--- config.mk ---
export PLATFORM = asap7
export DESIGN_NAME = cordic_step_seq_flat
export DESIGN_NICKNAME = d
export VERILOG_FILES = /design/src/rtl/cordic_step_seq_pkg.sv /design/src/rtl/cordic_step_seq_if.sv /design/src/rtl/cordic_step_seq_angle_lut.sv /design/src/rtl/cordic_step_seq.sv /design/src/flat_wrapper.sv
export SDC_FILE = /design/constraint.sdc
export NUM_CORES = 1
export LEC_CHECK = 0
export BUFFER_PORTS_ARGS = -buffer_cell BUFx2_ASAP7_75t_R
export CORE_MARGIN = 0.5
export CORE_UTILIZATION = 57
export CORNER = WC
export CTS_CLUSTER_SIZE = 14
export DETAILED_ROUTE_END_ITERATION = 10
export PLACE_DENSITY = 0.82
export SETUP_SLACK_MARGIN = 20.0
export SLEW_MARGIN = 20
export SYNTH_ARGS = -nofsm -noshare
export SYNTH_HDL_FRONTEND = slang
export SYNTH_HIERARCHICAL = 1
export SYNTH_MINIMUM_KEEP_SIZE = 0
export SYNTH_SLANG_ARGS = --single-unit
--- constraint.sdc ---
# times in ps, capacitances in fF
create_clock -name clock -period 1600 [get_ports clock]
set_input_delay 320 -clock clock [delete_from_list [all_inputs] [get_ports clock]]
set_output_delay 320 -clock clock [all_outputs]
set_load 3 [all_outputs]
--- src/rtl/cordic_step_seq_pkg.sv ---
// Shared definitions for the CORDIC step sequencer: mode/state encodings,
// field widths, arctan/artanh constant tables and the Dz scaling helper.
package cordic_pkg;

    localparam int MODE_W  = 2;
    localparam int IDX_W   = 5;
    localparam int SHIFT_W = 5;
    localparam int REP_W   = 8;

    // First hyperbolic shift that must be executed twice; later ones follow 3k+1.
    localparam logic [REP_W-1:0]   REP_FIRST = 8'd4;
    localparam logic [SHIFT_W-1:0] SHIFT_MAX = 5'd31;

    typedef enum logic [MODE_W-1:0] {
        MODE_LIN = 2'd0,
        MODE_CIR = 2'd1,
        MODE_HYP = 2'd2,
        MODE_RSV = 2'd3
    } mode_t;

    typedef enum logic [1:0] {
        ST_IDLE = 2'd0,
        ST_RUN  = 2'd1,
        ST_DONE = 2'd2
    } seq_state_t;

    // round(atan(2^-i) * 2^31)
    localparam logic [31:0] ATAN_TAB [0:31] = '{
        32'd1686629713, 32'd995675659, 32'd526087673, 32'd267050317,
        32'd134043374,  32'd67087031,  32'd33551702,  32'd16776875,
        32'd8388565,    32'd4194299,   32'd2097151,   32'd1048576,
        32'd524288,     32'd262144,    32'd131072,    32'd65536,
        32'd32768,      32'd16384,     32'd8192,      32'd4096,
        32'd2048,       32'd1024,      32'd512,       32'd256,
        32'd128,        32'd64,        32'd32,        32'd16,
        32'd8,          32'd4,         32'd2,         32'd1
    };

    // round(atanh(2^-i) * 2^31); atanh(1) is infinite so the table starts at 1.
    localparam logic [31:0] ATANH_TAB [1:31] = '{
                        32'd1179625963, 32'd548494837, 32'd269846813,
        32'd134392901,  32'd67130722,  32'd33557163,  32'd16777557,
        32'd8388651,    32'd4194309,   32'd2097153,   32'd1048576,
        32'd524288,     32'd262144,    32'd131072,    32'd65536,
        32'd32768,      32'd16384,     32'd8192,      32'd4096,
        32'd2048,       32'd1024,      32'd512,       32'd256,
        32'd128,        32'd64,        32'd32,        32'd16,
        32'd8,          32'd4,         32'd2,         32'd1
    };

    // Rescale a 2^31-scaled constant to 2^(dsize-1), rounding half-up.
    // Table entries are below 2^31, so the 33-bit sum cannot overflow.
    function automatic logic [31:0] scale_dz(input logic [31:0] val32, input int dsize);
        logic [32:0] sum;
        if (dsize >= 32) begin
            return val32;
        end
        sum = {1'b0, val32} + (33'd1 << (31 - dsize));
        return 32'(sum >> (32 - dsize));
    endfunction

endpackage

--- src/rtl/cordic_step_seq_if.sv ---
// Step handshake bundle between rotation controller, sequencer and datapath.
interface cordic_step_seq_if #(parameter int DSIZE = 16) ();
    import cordic_pkg::*;

    logic                start;
    logic [MODE_W-1:0]   mode;
    logic                busy;
    logic                mode_err;
    logic                step_valid;
    logic                step_ready;
    logic [IDX_W-1:0]    step_idx;
    logic [SHIFT_W-1:0]  step_shift;
    logic [DSIZE-1:0]    step_dz;
    logic                step_last;
    logic                done;

    // Sequencer side.
    modport master (
        input  start, mode, step_ready,
        output busy, mode_err, step_valid, step_idx, step_shift, step_dz,
               step_last, done
    );

    // Controller/datapath side.
    modport slave (
        output start, mode, step_ready,
        input  busy, mode_err, step_valid, step_idx, step_shift, step_dz,
               step_last, done
    );
endinterface

--- src/rtl/cordic_step_seq_angle_lut.sv ---
// Combinational (mode, shift) -> Dz constant lookup for all three CORDIC modes.
module cordic_angle_lut
    import cordic_pkg::*;
#(
    parameter int DSIZE = 16
) (
    input  mode_t               mode,
    input  logic [SHIFT_W-1:0]  shift,
    output logic [DSIZE-1:0]    dz
);

    localparam logic [31:0] LIN_ONE = 32'h1 << (DSIZE - 1);

    logic [DSIZE-1:0] lin_tab [32];
    logic [DSIZE-1:0] cir_tab [32];
    logic [DSIZE-1:0] hyp_tab [32];

    // Per-shift constants, already scaled to DSIZE; linear truncates to 0 past DSIZE-1.
    genvar gi;
    generate
        for (gi = 0; gi < 32; gi++) begin : g_tab
            assign lin_tab[gi] = DSIZE'(LIN_ONE >> gi);
            assign cir_tab[gi] = DSIZE'(scale_dz(ATAN_TAB[gi], DSIZE));
            if (gi == 0) begin : g_hyp0
                // Hyperbolic never uses shift 0.
                assign hyp_tab[gi] = '0;
            end else begin : g_hyp
                assign hyp_tab[gi] = DSIZE'(scale_dz(ATANH_TAB[gi], DSIZE));
            end
        end
    endgenerate

    // Select the table for the requested mode.
    always_comb begin
        dz = '0;
        case (mode)
            MODE_LIN: dz = lin_tab[shift];
            MODE_CIR: dz = cir_tab[shift];
            MODE_HYP: dz = hyp_tab[shift];
            default:  dz = '0;
        endcase
    end

endmodule

--- src/rtl/cordic_step_seq.sv ---
// CORDIC step sequencer: one accepted start emits ITER (idx, shift, Dz) steps
// over a valid/ready handshake, with hyperbolic repeats at shifts 4, 13, 40.
module cordic_step_seq #(
    parameter int DSIZE = 16,
    parameter int ITER  = 16
) (
    input  logic              clock,
    input  logic              rst_n,
    cordic_step_seq_if.master bus
);
    import cordic_pkg::*;

    localparam logic [IDX_W-1:0] LAST_IDX = IDX_W'(ITER - 1);

    seq_state_t          state_reg,    state_next;
    mode_t               mode_reg,     mode_next;
    logic [IDX_W-1:0]    idx_reg,      idx_next;
    logic [SHIFT_W-1:0]  shift_reg,    shift_next;
    logic [DSIZE-1:0]    dz_reg,       dz_next;
    logic                rep_done_reg, rep_done_next;
    logic [REP_W-1:0]    next_rep_reg, next_rep_next;
    logic                valid_reg,    valid_next;
    logic                last_reg,     last_next;
    logic                busy_reg,     busy_next;
    logic                done_reg,     done_next;
    logic                mode_err_reg, mode_err_next;
    logic                step_load;
    logic                at_rep;
    logic [DSIZE-1:0]    lut_dz;
    mode_t               req_mode;

    assign req_mode = mode_t'(bus.mode);
    assign at_rep   = ({{(REP_W-SHIFT_W){1'b0}}, shift_reg} == next_rep_reg);

    // Dz is looked up from the shift/mode being loaded so it lands with that shift.
    cordic_angle_lut #(.DSIZE(DSIZE)) u_lut (
        .mode  (mode_next),
        .shift (shift_next),
        .dz    (lut_dz)
    );

    assign dz_next = step_load ? lut_dz : dz_reg;

    // State and registered outputs; reset abandons any sequence in flight.
    always_ff @(posedge clock or negedge rst_n) begin
        if (!rst_n) begin
            state_reg    <= ST_IDLE;
            mode_reg     <= MODE_LIN;
            idx_reg      <= '0;
            shift_reg    <= '0;
            dz_reg       <= '0;
            rep_done_reg <= 1'b0;
            next_rep_reg <= REP_FIRST;
            valid_reg    <= 1'b0;
            last_reg     <= 1'b0;
            busy_reg     <= 1'b0;
            done_reg     <= 1'b0;
            mode_err_reg <= 1'b0;
        end else begin
            state_reg    <= state_next;
            mode_reg     <= mode_next;
            idx_reg      <= idx_next;
            shift_reg    <= shift_next;
            dz_reg       <= dz_next;
            rep_done_reg <= rep_done_next;
            next_rep_reg <= next_rep_next;
            valid_reg    <= valid_next;
            last_reg     <= last_next;
            busy_reg     <= busy_next;
            done_reg     <= done_next;
            mode_err_reg <= mode_err_next;
        end
    end

    // Next-state and next-output logic; everything holds unless a start or handshake occurs.
    always_comb begin
        state_next    = state_reg;
        mode_next     = mode_reg;
        idx_next      = idx_reg;
        shift_next    = shift_reg;
        rep_done_next = rep_done_reg;
        next_rep_next = next_rep_reg;
        valid_next    = valid_reg;
        last_next     = last_reg;
        busy_next     = busy_reg;
        done_next     = 1'b0;
        mode_err_next = 1'b0;
        step_load     = 1'b0;

        case (state_reg)
            ST_IDLE: begin
                if (bus.start) begin
                    if (req_mode == MODE_RSV) begin
                        mode_err_next = 1'b1;
                    end else begin
                        state_next    = ST_RUN;
                        mode_next     = req_mode;
                        idx_next      = '0;
                        shift_next    = (req_mode == MODE_HYP) ? 5'd1 : 5'd0;
                        next_rep_next = REP_FIRST;
                        rep_done_next = 1'b0;
                        valid_next    = 1'b1;
                        last_next     = (LAST_IDX == '0);
                        busy_next     = 1'b1;
                        step_load     = 1'b1;
                    end
                end
            end
            ST_RUN: begin
                if (valid_reg && bus.step_ready) begin
                    if (last_reg) begin
                        state_next = ST_DONE;
                        valid_next = 1'b0;
                        last_next  = 1'b0;
                        done_next  = 1'b1;
                    end else begin
                        idx_next  = idx_reg + 5'd1;
                        last_next = (idx_next == LAST_IDX);
                        step_load = 1'b1;
                        if (mode_reg == MODE_HYP && at_rep && !rep_done_reg) begin
                            // Repeat this shift once for hyperbolic convergence.
                            rep_done_next = 1'b1;
                        end else begin
                            shift_next    = (shift_reg == SHIFT_MAX) ? SHIFT_MAX : shift_reg + 5'd1;
                            rep_done_next = 1'b0;
                            if (mode_reg == MODE_HYP && at_rep) begin
                                next_rep_next = next_rep_reg * 8'd3 + 8'd1;
                            end
                        end
                    end
                end
            end
            ST_DONE: begin
                state_next = ST_IDLE;
                busy_next  = 1'b0;
            end
            default: begin
                state_next = ST_IDLE;
                valid_next = 1'b0;
                busy_next  = 1'b0;
            end
        endcase
    end

    assign bus.busy       = busy_reg;
    assign bus.mode_err   = mode_err_reg;
    assign bus.step_valid = valid_reg;
    assign bus.step_idx   = idx_reg;
    assign bus.step_shift = shift_reg;
    assign bus.step_dz    = dz_reg;
    assign bus.step_last  = last_reg;
    assign bus.done       = done_reg;

endmodule

--- src/flat_wrapper.sv ---
// flat-port wrapper written by rule: the top's interface ports become plain ports
module cordic_step_seq_flat import cordic_pkg::*;
#(
    parameter int DSIZE = 16,
    parameter int ITER  = 16
)
  (clock, rst_n, bus_start, bus_mode, bus_step_ready, bus_busy, bus_mode_err, bus_step_valid, bus_step_idx, bus_step_shift, bus_step_dz, bus_step_last, bus_done);
  cordic_step_seq_if #(.DSIZE(DSIZE)) bus_i ();
  input  logic clock;
  input  logic rst_n;
  input wire logic [$bits(bus_i.start)-1:0] bus_start;
  input wire logic [$bits(bus_i.mode)-1:0] bus_mode;
  input wire logic [$bits(bus_i.step_ready)-1:0] bus_step_ready;
  output wire logic [$bits(bus_i.busy)-1:0] bus_busy;
  output wire logic [$bits(bus_i.mode_err)-1:0] bus_mode_err;
  output wire logic [$bits(bus_i.step_valid)-1:0] bus_step_valid;
  output wire logic [$bits(bus_i.step_idx)-1:0] bus_step_idx;
  output wire logic [$bits(bus_i.step_shift)-1:0] bus_step_shift;
  output wire logic [$bits(bus_i.step_dz)-1:0] bus_step_dz;
  output wire logic [$bits(bus_i.step_last)-1:0] bus_step_last;
  output wire logic [$bits(bus_i.done)-1:0] bus_done;
  assign bus_i.start = bus_start;
  assign bus_i.mode = bus_mode;
  assign bus_i.step_ready = bus_step_ready;
  assign bus_busy = bus_i.busy;
  assign bus_mode_err = bus_i.mode_err;
  assign bus_step_valid = bus_i.step_valid;
  assign bus_step_idx = bus_i.step_idx;
  assign bus_step_shift = bus_i.step_shift;
  assign bus_step_dz = bus_i.step_dz;
  assign bus_step_last = bus_i.step_last;
  assign bus_done = bus_i.done;
  cordic_step_seq #(.DSIZE(DSIZE), .ITER(ITER)) u_core (.clock(clock), .rst_n(rst_n), .bus(bus_i));
endmodule
==> impl_metrics.csv, run 1 <==
group,metric,value,unit
run_status,status,"complete, no violations",
route,drcViolationCount,0,
sta,tns,0,ps
cells_and_area,nets,440,
worst_setup_path,r2r_setup_slack,709,ps
worst_setup_path,crit_type,"in -> reg",
power_and_ir_drop,powerDensity,3310,nW/um^2
synth,synth-compound-area-share,25.2,%
floorplan,die_x,10.1,um
floorplan,num_io_pins,37,
worst_setup_path,reg2reg_depth,11,
place,portBuffers,36,
sta,worst_slew_pin_slew,236,ps
synth,synth_cells,370,
place,dpl.hpwl,671,um
floorplan,die-area,102,um^2
global_route,grt_pass1_wl,1510,um
synth,synth-main-ff-cell,"DFFASRHQNx1",
synth,synth_simple_gate_area_share,25.0,%
worst_setup_path,crit_end,"u_core/bus.step_dz[4]$_DFFE_PN0P_",
cells_and_area,syn_to_final_growth,10.6,%
route,first_iter_violations,113,
worst_setup_path,critPathLaunch,"bus_start",
clock_network,clockRootBuffer,"BUFx2",
sta,finalHoldViolCount,0,
clock_network,clk_latency,84,ps
place,dpl_cell_area,51.4,um^2
floorplan,coreArea,80.4,um^2
sta,rsz0062_at_grt,"false",
worst_setup_path,timing.critical_path.to_type,"flip-flop",
global_route,grt_use_total,11.4,%
clock_network,cts_setup_buffers,0,
clock_network,htree_levels,2,
sta,setup_viol,0,
worst_hold_path,hold_path_class,"reg -> reg",
power_and_ir_drop,ir_worst_vdd,0.942,mV
worst_setup_path,crit_required,1678,ps
cells_and_area,largest_reg_flops,16,
worst_setup_path,crit_fanout,24,
flow_run,max_cap_violations,0,
clock_network,cts_hold_buf,0,
synth,synthAdderAreaFrac,0.434,%
global_route,grt_pass1_vias,3329,
sta,clock-skew-final,10.0,ps
route,wire_per_inst,1.83,um
global_route,grt_max_degree,29,
synth,syn_area_per_cell,0.127,um^2
clock_network,clock-sinks,44,
route,vias,3581,
worst_setup_path,timing.critical_path.cells,"BUFx2, AND2x2, AO22x1, BUFx2, OA211x2, AOI221x1, INVx1, AND2x2, OA211x2, AO22x2, AND3x1, AO21x1",
sta,max_freq,1.04,GHz
synth,synthXorXnorAreaFrac,3.78,%
route,drtPass1Iterations,3,
synth,synth_warnings,34,
clock_network,post_cts_resized,0,
worst_setup_path,max_stage_delay,112,ps
floorplan,die_h,10.1,um
route,ant_nets,0,
clock_network,clk_pin_slew,66,ps
sta,fin_crit,960,ps
floorplan,initial_core_util,58.6,%
synth,async_flop_share,100,%
clock_network,cts_buffer_depth,2,
worst_setup_path,cp_slowest_cell,"AOI221x1",
sta,slew_headroom,26.3,%
floorplan,rows,33,
worst_setup_path,regToRegEndpoint,"u_core/bus.step_dz[5]$_DFFE_PN0P_",
clock_network,cts_made_buffers,5,
clock_network,cts_tree,"done",
worst_setup_path,cp-start-kind,"input pin",
route,postRouteWirelength,911,um
synth,netlist_area,47.1,um^2
cells_and_area,drive_gt1_share,28.9,%
cells_and_area,finish.instance_area,52.1,um^2
sta,drv_slew,0,
place,gp_congestion,0.566,
worst_setup_path,arrival,1038,ps
synth,ys_seq_area_share,35.4,%
synth,synth-seq-cells,44,
worst_hold_path,hp-start,"u_core/bus.busy$_DFFE_PN0P_",
power_and_ir_drop,p_leak,0.525,uW
worst_setup_path,r2r-start,"u_core/state_reg[0]$_DFFE_PN0P_",
synth,yosys.cell_types.count,41,
cells_and_area,antenna_cells,0,
route,viasPerCell,7.18,
global_route,grt_overflow,0,
synth,synth_comb_area_leader,"compound AO/OA/AOI/OAI gates",
sta,post-route-period-util,60.0,%
==> final cells by class <==
cell class / count / area (um^2)
clock buffer: 6 / 0.569
clock inverter: 1 / 0.0875
fill: 493 / 28.3
inverter: 57 / 2.49
multi-input combinational: 243 / 25.6
sequential: 44 / 16.7
tap: 66 / 1.92
tie: 44 / 1.92
timing repair buffer: 38 / 2.77
==> synthesized netlist by cell type, types with 9 or more instances <==
| cell | count | area (um^2) |
|---|---|---|
| OA211x2 | 13 | 1.52 |
| OR3x1 | 14 | 1.22 |
| AND3x1 | 36 | 3.15 |
| AO21x1 | 34 | 2.97 |
| NOR2x1 | 15 | 1.31 |
| NAND2x1 | 16 | 1.40 |
| OA21x2 | 18 | 1.84 |
| DFFASRHQNx1 | 44 | 16.7 |
| AND2x2 | 17 | 1.49 |
| AND4x1 | 9 | 0.919 |
| INVx1 | 57 | 2.49 |
| OAI21x1 | 11 | 1.28 |
| BUFx2 | 13 | 0.948 |
==> where the power goes <==
part | internal (uW) | switching (uW)
Clock | 4.85 | 8.35
Combinational | 49.1 | 60.6
Sequential | 36.1 | 13.0
Total | 90.0 | 81.9
==> worst min path at each step <==
| stage | end | slack [ps] | depth (start not counted) |
|---|---|---|---|
| floorplan | u_core/next_rep_reg[5]$_DFFE_PN0P_ | 92 | 1 |
| global placement | u_core/bus.busy$_DFFE_PN0P_ | 98 | 2 |
| detailed placement | u_core/bus.busy$_DFFE_PN0P_ | 99 | 2 |
| CTS | u_core/bus.busy$_DFFE_PN0P_ | 97 | 2 |
| global route | u_core/next_rep_reg[5]$_DFFE_PN0P_ | 102 | 1 |
| finish | u_core/bus.busy$_DFFE_PN0P_ | 98 | 2 |
==> stage by stage <==
| stage | total power, uW | hold WS, ps | std cells | setup WS [ps] | util (%) |
|---|---|---|---|---|---|
| after floorplan | 148 | 92.3 | 413 | 759 | - |
| after CTS | 172 | 97.1 | 499 | 652 | 64.8 |
| after detailed placement | 159 | 98.8 | 492 | 561 | 64.0 |
| final | 172 | 98.3 | 499 | 640 | 64.8 |
| after global routing | 179 | 102 | 499 | 623 | 64.8 |
| after global placement | 158 | 97.8 | 492 | 576 | 64.0 |
==> critical path, delay by kind of cell <==
kind,cells,cell delay (ps)
compound gates,6,370
buf+inv,3,211
simple gates,3,131
==> layout by cell type (no fill, tap or decap), types with 15 or more instances in the layout <==
cell | synthesis | layout
AND3x1 | 36 | 36
TIEHIx1 | 1 | 44
BUFx2 | 13 | 43
INVx1 | 57 | 57
NOR2x1 | 15 | 15
AND2x2 | 17 | 17
AO21x1 | 34 | 34
DFFASRHQNx1 | 44 | 44
NAND2x1 | 16 | 16
OA21x2 | 18 | 18
==> cells by family after synthesis <==
| family | count (synthesis) |
|---|---|
| simple gates | 128 |
| compound gates | 103 |
| buf+inv | 82 |
| flops | 44 |
| xor+xnor | 11 |
| fa+ha+maj | 1 |
| other cells | 1 |
==> metal layers <==
metal	vias to the layer above	GRT usage (%)	routed length, um
M4	36	1.95	85
M6	0	0	0
M1	1356	-	-
M7	-	0	0
M5	0	2.70	22
M3	250	24.4	480
M2	1939	26.4	323
Power figures use the tool's default switching activity.
==> run 2: changes to the inputs <==
CORE_UTILIZATION = 54   (was 57)
clock period = 845 ps   (was 1600 ps; I/O delays follow)
==> impl_metrics.csv, run 2 (synthesis results as in run 1) <==
group,metric,value,unit
run_status,status,"complete, no violations",
global_route,grt_pass1_vias,3398,
global_route,grt_max_degree,25,
cells_and_area,nets,451,
cells_and_area,antenna_cells,0,
worst_hold_path,hold_path_class,"reg -> reg",
global_route,grt_pass1_wl,1560,um
worst_setup_path,crit_fanout,16,
sta,setup_viol,0,
clock_network,post_cts_resized,0,
place,portBuffers,36,
sta,rsz0062_at_grt,"false",
clock_network,clock-sinks,44,
sta,slew_headroom,40.4,%
route,drtPass1Iterations,4,
cells_and_area,multi_input_area,25.6,um^2
clock_network,clk_latency,83,ps
cells_and_area,final_common_cell,"INVx1",
sta,drv_slew,0,
global_route,grt_overflow,0,
cells_and_area,drive_gt1_share,30.5,%
worst_setup_path,cp-start-kind,"flip-flop",
floorplan,die-area,107,um^2
sta,max_freq,1.27,GHz
route,postRouteWirelength,943,um
clock_network,cts_buffer_depth,2,
cells_and_area,syn_to_final_growth,11.9,%
worst_setup_path,timing.critical_path.to_type,"flip-flop",
sta,tns,0,ps
floorplan,coreArea,85.3,um^2
floorplan,die_h,10.3,um
power_and_ir_drop,p_leak,0.533,uW
clock_network,cts_hold_buf,0,
power_and_ir_drop,ir_worst_vdd,2.08,mV
floorplan,initial_core_util,55.2,%
place,dpl_cell_area,52.3,um^2
route,wl_m2,320,um
cells_and_area,finish.instance_area,52.7,um^2
place,dp_slack,70.6,ps
clock_network,cts_made_buffers,5,
route,dr_wl_m4,102,um
clock_network,cts_setup_buffers,0,
worst_setup_path,arrival,849,ps
place,dpl.hpwl,712,um
sta,post-route-period-util,93.1,%
power_and_ir_drop,powerDensity,6190,nW/um^2
worst_setup_path,crit_type,"reg -> reg",
floorplan,num_io_pins,37,
clock_network,clockRootBuffer,"BUFx2",
cells_and_area,final_cell_mix,"INVx1 (57), BUFx2 (54), DFFASRHQNx1 (44), TIEHIx1 (44), AND3x1 (36)",
route,m3_wirelength,497,um
clock_network,clk_pin_slew,63,ps
clock_network,htree_levels,2,
worst_setup_path,crit_required,907,ps
route,wire_per_inst,1.85,um
sta,worst_slew_pin_slew,191,ps
sta,clock-skew-final,10.2,ps
route,vias,3738,
sta,fin_crit,787,ps
sta,worst_slack,58.3,ps
route,first_iter_violations,108,
global_route,grt_use_total,11.0,%
sta,finalHoldViolCount,0,
cells_and_area,largest_reg_flops,16,
clock_network,cts_tree,"done",
place,gp_congestion,0.582,
cells_and_area,nFillCells,478,
floorplan,die_x,10.3,um
cells_and_area,regArea,16.7,um^2
floorplan,rows,34,
flow_run,max_cap_violations,0,
route,drcViolationCount,0,
route,viasPerCell,7.32,
route,ant_nets,0,
run 2: changes by cell type in the layout (fill, tap and decap cells not counted):
cell    before  now
BUFx2       43   54
BUFx10       1    0
INVx3        0    1
INVx4        1    0
run 2: per-stage QoR:
step                hold WS [ps]  total power, uW  std cells  utilization (%)
CTS                         98.1              325        511             61.8
global route                 101              338        511             61.8
floorplan                   92.3              279        413                -
global placement            98.8              303        505             61.3
detailed placement          99.0              305        505             61.3
finish                      98.2              326        511             61.8
run 2: area by class of cell:
type | count | share of cell area (%)
Clock inverter | 1 | 0.138
Multi-Input combinational cell | 243 | 48.6
Sequential cell | 44 | 31.7
Clock buffer | 5 | 0.692
Timing Repair Buffer | 49 | 6.78
Tie cell | 44 | 3.65
Inverter | 57 | 4.73
Tap cell | 68 | 3.76
run 2: report_power, final:
group | leakage, uW | total [uW] | switching (uW) | internal, uW
combinational | 0.431 | 218 | 122 | 95.9
clock | 0.00578 | 20.3 | 15.1 | 5.20
sequential | 0.0966 | 88.1 | 19.7 | 68.3
total | 0.533 | 326 | 156 | 169
run 2: layer usage:
| layer | global-route usage [%] | vias to the layer above | share of wire, % |
|---|---|---|---|
| M1 | - | 1376 | - |
| M2 | 25.3 | 2053 | 34 |
| M3 | 23.4 | 273 | 53 |
| M4 | 1.99 | 36 | 11 |
| M5 | 2.57 | 0 | 2.3 |
| M6 | 0 | 0 | 0 |
| M7 | 0 | - | 0 |
run 2: critical path: stages, from the launching register on:
cell and delay [ps]:
DFFASRHQNx1 147, XOR2x1 57, OR5x1 83, OR3x1 61
OA21x2 51, AO221x2 89, INVx1 79, AND4x1 62
AO32x1 37, OA21x2 33, AND3x1 36, AO21x1 26
run 2: final timing paths:
path,from,endpoint,slack (ps),cells past startpoint
worst max-delay path,u_core/bus.step_shift[3]$_DFF_PN0_,u_core/bus.step_dz[5]$_DFFE_PN0P_,58,11
worst min-delay path,u_core/bus.busy$_DFFE_PN0P_,u_core/bus.busy$_DFFE_PN0P_,98,2
worst max register to register,u_core/bus.step_shift[3]$_DFF_PN0_,u_core/bus.step_dz[5]$_DFFE_PN0P_,58,11
worst min register to register,u_core/bus.busy$_DFFE_PN0P_,u_core/bus.busy$_DFFE_PN0P_,98,2
max in group asynchronous,rst_n,u_core/next_rep_reg[7]$_DFFE_PN0P_,582,2
min in group asynchronous,rst_n,u_core/mode_reg[1]$_DFF_PN0_,101,1
==> run 3: changes to the inputs <==
ABC_AREA = 1   (was not set)
PLACE_DENSITY = 0.81   (was 0.82)
==> impl_metrics.csv, run 3 <==
group,metric,value,unit
run_status,status,"complete, no violations",
clock_network,htree_levels,2,
synth,ys_seq_area_share,34.6,%
floorplan,die-area,109,um^2
sta,tns,0,ps
sta,clock-skew-final,10.9,ps
route,wire_per_inst,1.56,um
synth,synth_common_cells,"INVx1 (60), NOR2x1 (50), DFFASRHQNx1 (44)",
worst_setup_path,crit_type,"reg -> reg",
place,portBuffers,36,
clock_network,clk_latency,86,ps
worst_setup_path,reg2reg_depth,15,
synth,synth-main-ff-cell,"DFFASRHQNx1",
route,drtPass1Iterations,3,
synth,synth.most_common_cell,"INVx1",
worst_hold_path,hold_path_class,"reg -> reg",
power_and_ir_drop,ir_worst_vdd,0.578,mV
cells_and_area,nFillCells,454,
worst_hold_path,whs_path_depth,1,
global_route,grt_pass1_wl,1380,um
worst_setup_path,crit_fanout,11,
route,postRouteWirelength,811,um
sta,worst_slew_pin_slew,231,ps
synth,synth-seq-cells,44,
route,drcViolationCount,0,
clock_network,clockRootBuffer,"BUFx2",
global_route,grt_use_total,9.50,%
sta,max_freq,1.34,GHz
route,ant_nets,0,
clock_network,cts_buffer_depth,2,
synth,async_flop_share,100,%
synth,syn_area_per_cell,0.128,um^2
sta,drv_slew,0,
clock_network,cts_made_buffers,5,
place,gp_congestion,0.585,
cells_and_area,nets,459,
synth,synth_top_area_share,34.6,%
cells_and_area,fin_cells,521,
global_route,grt_overflow,0,
power_and_ir_drop,powerDensity,1220,nW/um^2
clock_network,clock-sinks,44,
global_route,grt_max_degree,35,
sta,post-route-period-util,88.6,%
cells_and_area,drive_gt1_share,22.3,%
clock_network,cts_setup_buffers,0,
cells_and_area,final_cell_mix,"INVx1 (60), NOR2x1 (50), DFFASRHQNx1 (44), TIEHIx1 (44), BUFx2 (43)",
power_and_ir_drop,p_leak,0.657,uW
sta,fin_crit,749,ps
floorplan,die_h,10.5,um
synth,netlist_area,48.2,um^2
flow_run,max_cap_violations,0,
sta,hold_ws,89.3,ps
clock_network,cts_tree,"done",
route,first_iter_violations,78,
worst_setup_path,crit_required,926,ps
cells_and_area,antenna_cells,0,
synth,netlist.top_cell.by_area,"DFFASRHQNx1",
floorplan,die_x,10.5,um
place,placedCellCount,513,
floorplan,num_io_pins,37,
cells_and_area,largest_reg_flops,16,
worst_setup_path,cp-start-kind,"flip-flop",
floorplan,coreArea,86.3,um^2
sta,rsz0062_at_grt,"false",
route,vias,3325,
sta,slew_headroom,27.7,%
global_route,grt_pass1_vias,3062,
clock_network,cts_hold_buf,0,
worst_setup_path,arrival,830,ps
worst_setup_path,timing.critical_path.to_type,"flip-flop",
place,dpl.hpwl,650,um
clock_network,clk_pin_slew,68,ps
clock_network,post_cts_resized,0,
synth,yosys.cell_types.count,37,
synth,synth_warnings,34,
cells_and_area,syn_to_final_growth,10.6,%
cells_and_area,final_common_cell,"INVx1",
synth,netlist_top_cells_area,"DFFASRHQNx1 (35%), NOR2x1 (9.1%), OAI21x1 (7.0%)",
floorplan,rows,34,
sta,finalHoldViolCount,0,
floorplan,initial_core_util,55.9,%
synth,synth_cells,378,
route,viasPerCell,6.38,
sta,setup_viol,0,
run 3: cell count changes in the layout (fill, tap and decap cells not counted), sizes merged, moves of 10 or more:
cell and change:
NAND2 +20, AOI21 +14, BUF -10, AND3 -22, INV +13, NOR2 +39, OA211 -13, OAI21 +18
run 3: layer usage:
layer	up-vias	routed length (um)	GRT usage (%)
M1	1297	-	-
M2	1821	340	24.4
M3	182	382	18.0
M4	25	69	2.02
M5	0	19	2.33
M6	0	0	0
M7	-	0	0
run 3: area by class of cell:
cell class	count	area, um^2	area share (%)
multi-input cells	250	26.0	48.7
flip-flops and latches	44	16.7	31.3
inverters	69	3.30	6.17
repair buffers	38	2.77	5.19
well taps	68	1.98	3.72
tie cells	44	1.92	3.61
clock buffers	6	0.569	1.07
clock inverters	2	0.160	0.301
run 3: cell families (layout without fill, tap and decap cells):
kind of cell             count (synthesis)  count (layout)  synth area share (%)
AND/OR/NAND/NOR                        137             137                  27.0
AO/OA/AOI/OAI                          100             100                  22.4
buffers and inverters                   83             115                  11.5
flip-flops                              44              44                  34.6
XOR/XNOR                                12              12                  3.99
adder cells (fa/ha/maj)                  1               1                 0.423
other                                    1              44                0.0907
run 3: critical path: stages, from the launching register on:
cell and delay, ps:
DFFASRHQNx1 136, INVx1 61, AOI21x1 28, NAND2x1 35
INVx1 20, NAND2x1 22, NOR2x1 21, AOI21x1 46
OAI21x1 27, OAI21x1 88, NOR2x2 58, NAND2x2 53
AOI21x1 35, AND2x2 41, OR2x6 38, AO21x1 31
run 3: final timing paths:
path / endpoint / slack [ps] / start
min in group asynchronous: u_core/bus.step_dz[14]$_DFFE_PN0P_ / 105 / rst_n
max reg2reg: u_core/bus.step_dz[6]$_DFFE_PN0P_ / 96 / u_core/next_rep_reg[0]$_DFFE_PN0P_
min: u_core/next_rep_reg[7]$_DFFE_PN0P_ / 89 / u_core/next_rep_reg[7]$_DFFE_PN0P_
max: u_core/bus.step_dz[6]$_DFFE_PN0P_ / 96 / u_core/next_rep_reg[0]$_DFFE_PN0P_
max in group asynchronous: u_core/bus.step_shift[1]$_DFF_PN0_ / 583 / rst_n
min reg2reg: u_core/next_rep_reg[7]$_DFFE_PN0P_ / 89 / u_core/next_rep_reg[7]$_DFFE_PN0P_
run 3: stage by stage:
step / setup WS, ps / utilization (%) / area [um^2] / power, uW
4_1_cts: 102 / 61.9 / 53.4 / 65.4
6_report: 95.9 / 61.9 / 53.4 / 65.2
3_3_place_gp: 127 / 61.0 / 52.6 / 40.4
2_1_floorplan: 221 / - / 50.1 / 39.0
3_5_place_dp: 113 / 61.0 / 52.6 / 40.4
5_1_grt: 72.2 / 61.9 / 53.4 / 67.0
run 3: power by group:
group / internal, uW / leakage (uW) / switching [uW] / total (uW)
Combinational: 0.333 / 0.528 / 2.36 / 3.23
Sequential: 35.9 / 0.117 / 0 / 36.0
Clock: 9.62 / 0.0114 / 16.4 / 26.0
Total: 45.8 / 0.657 / 18.7 / 65.2
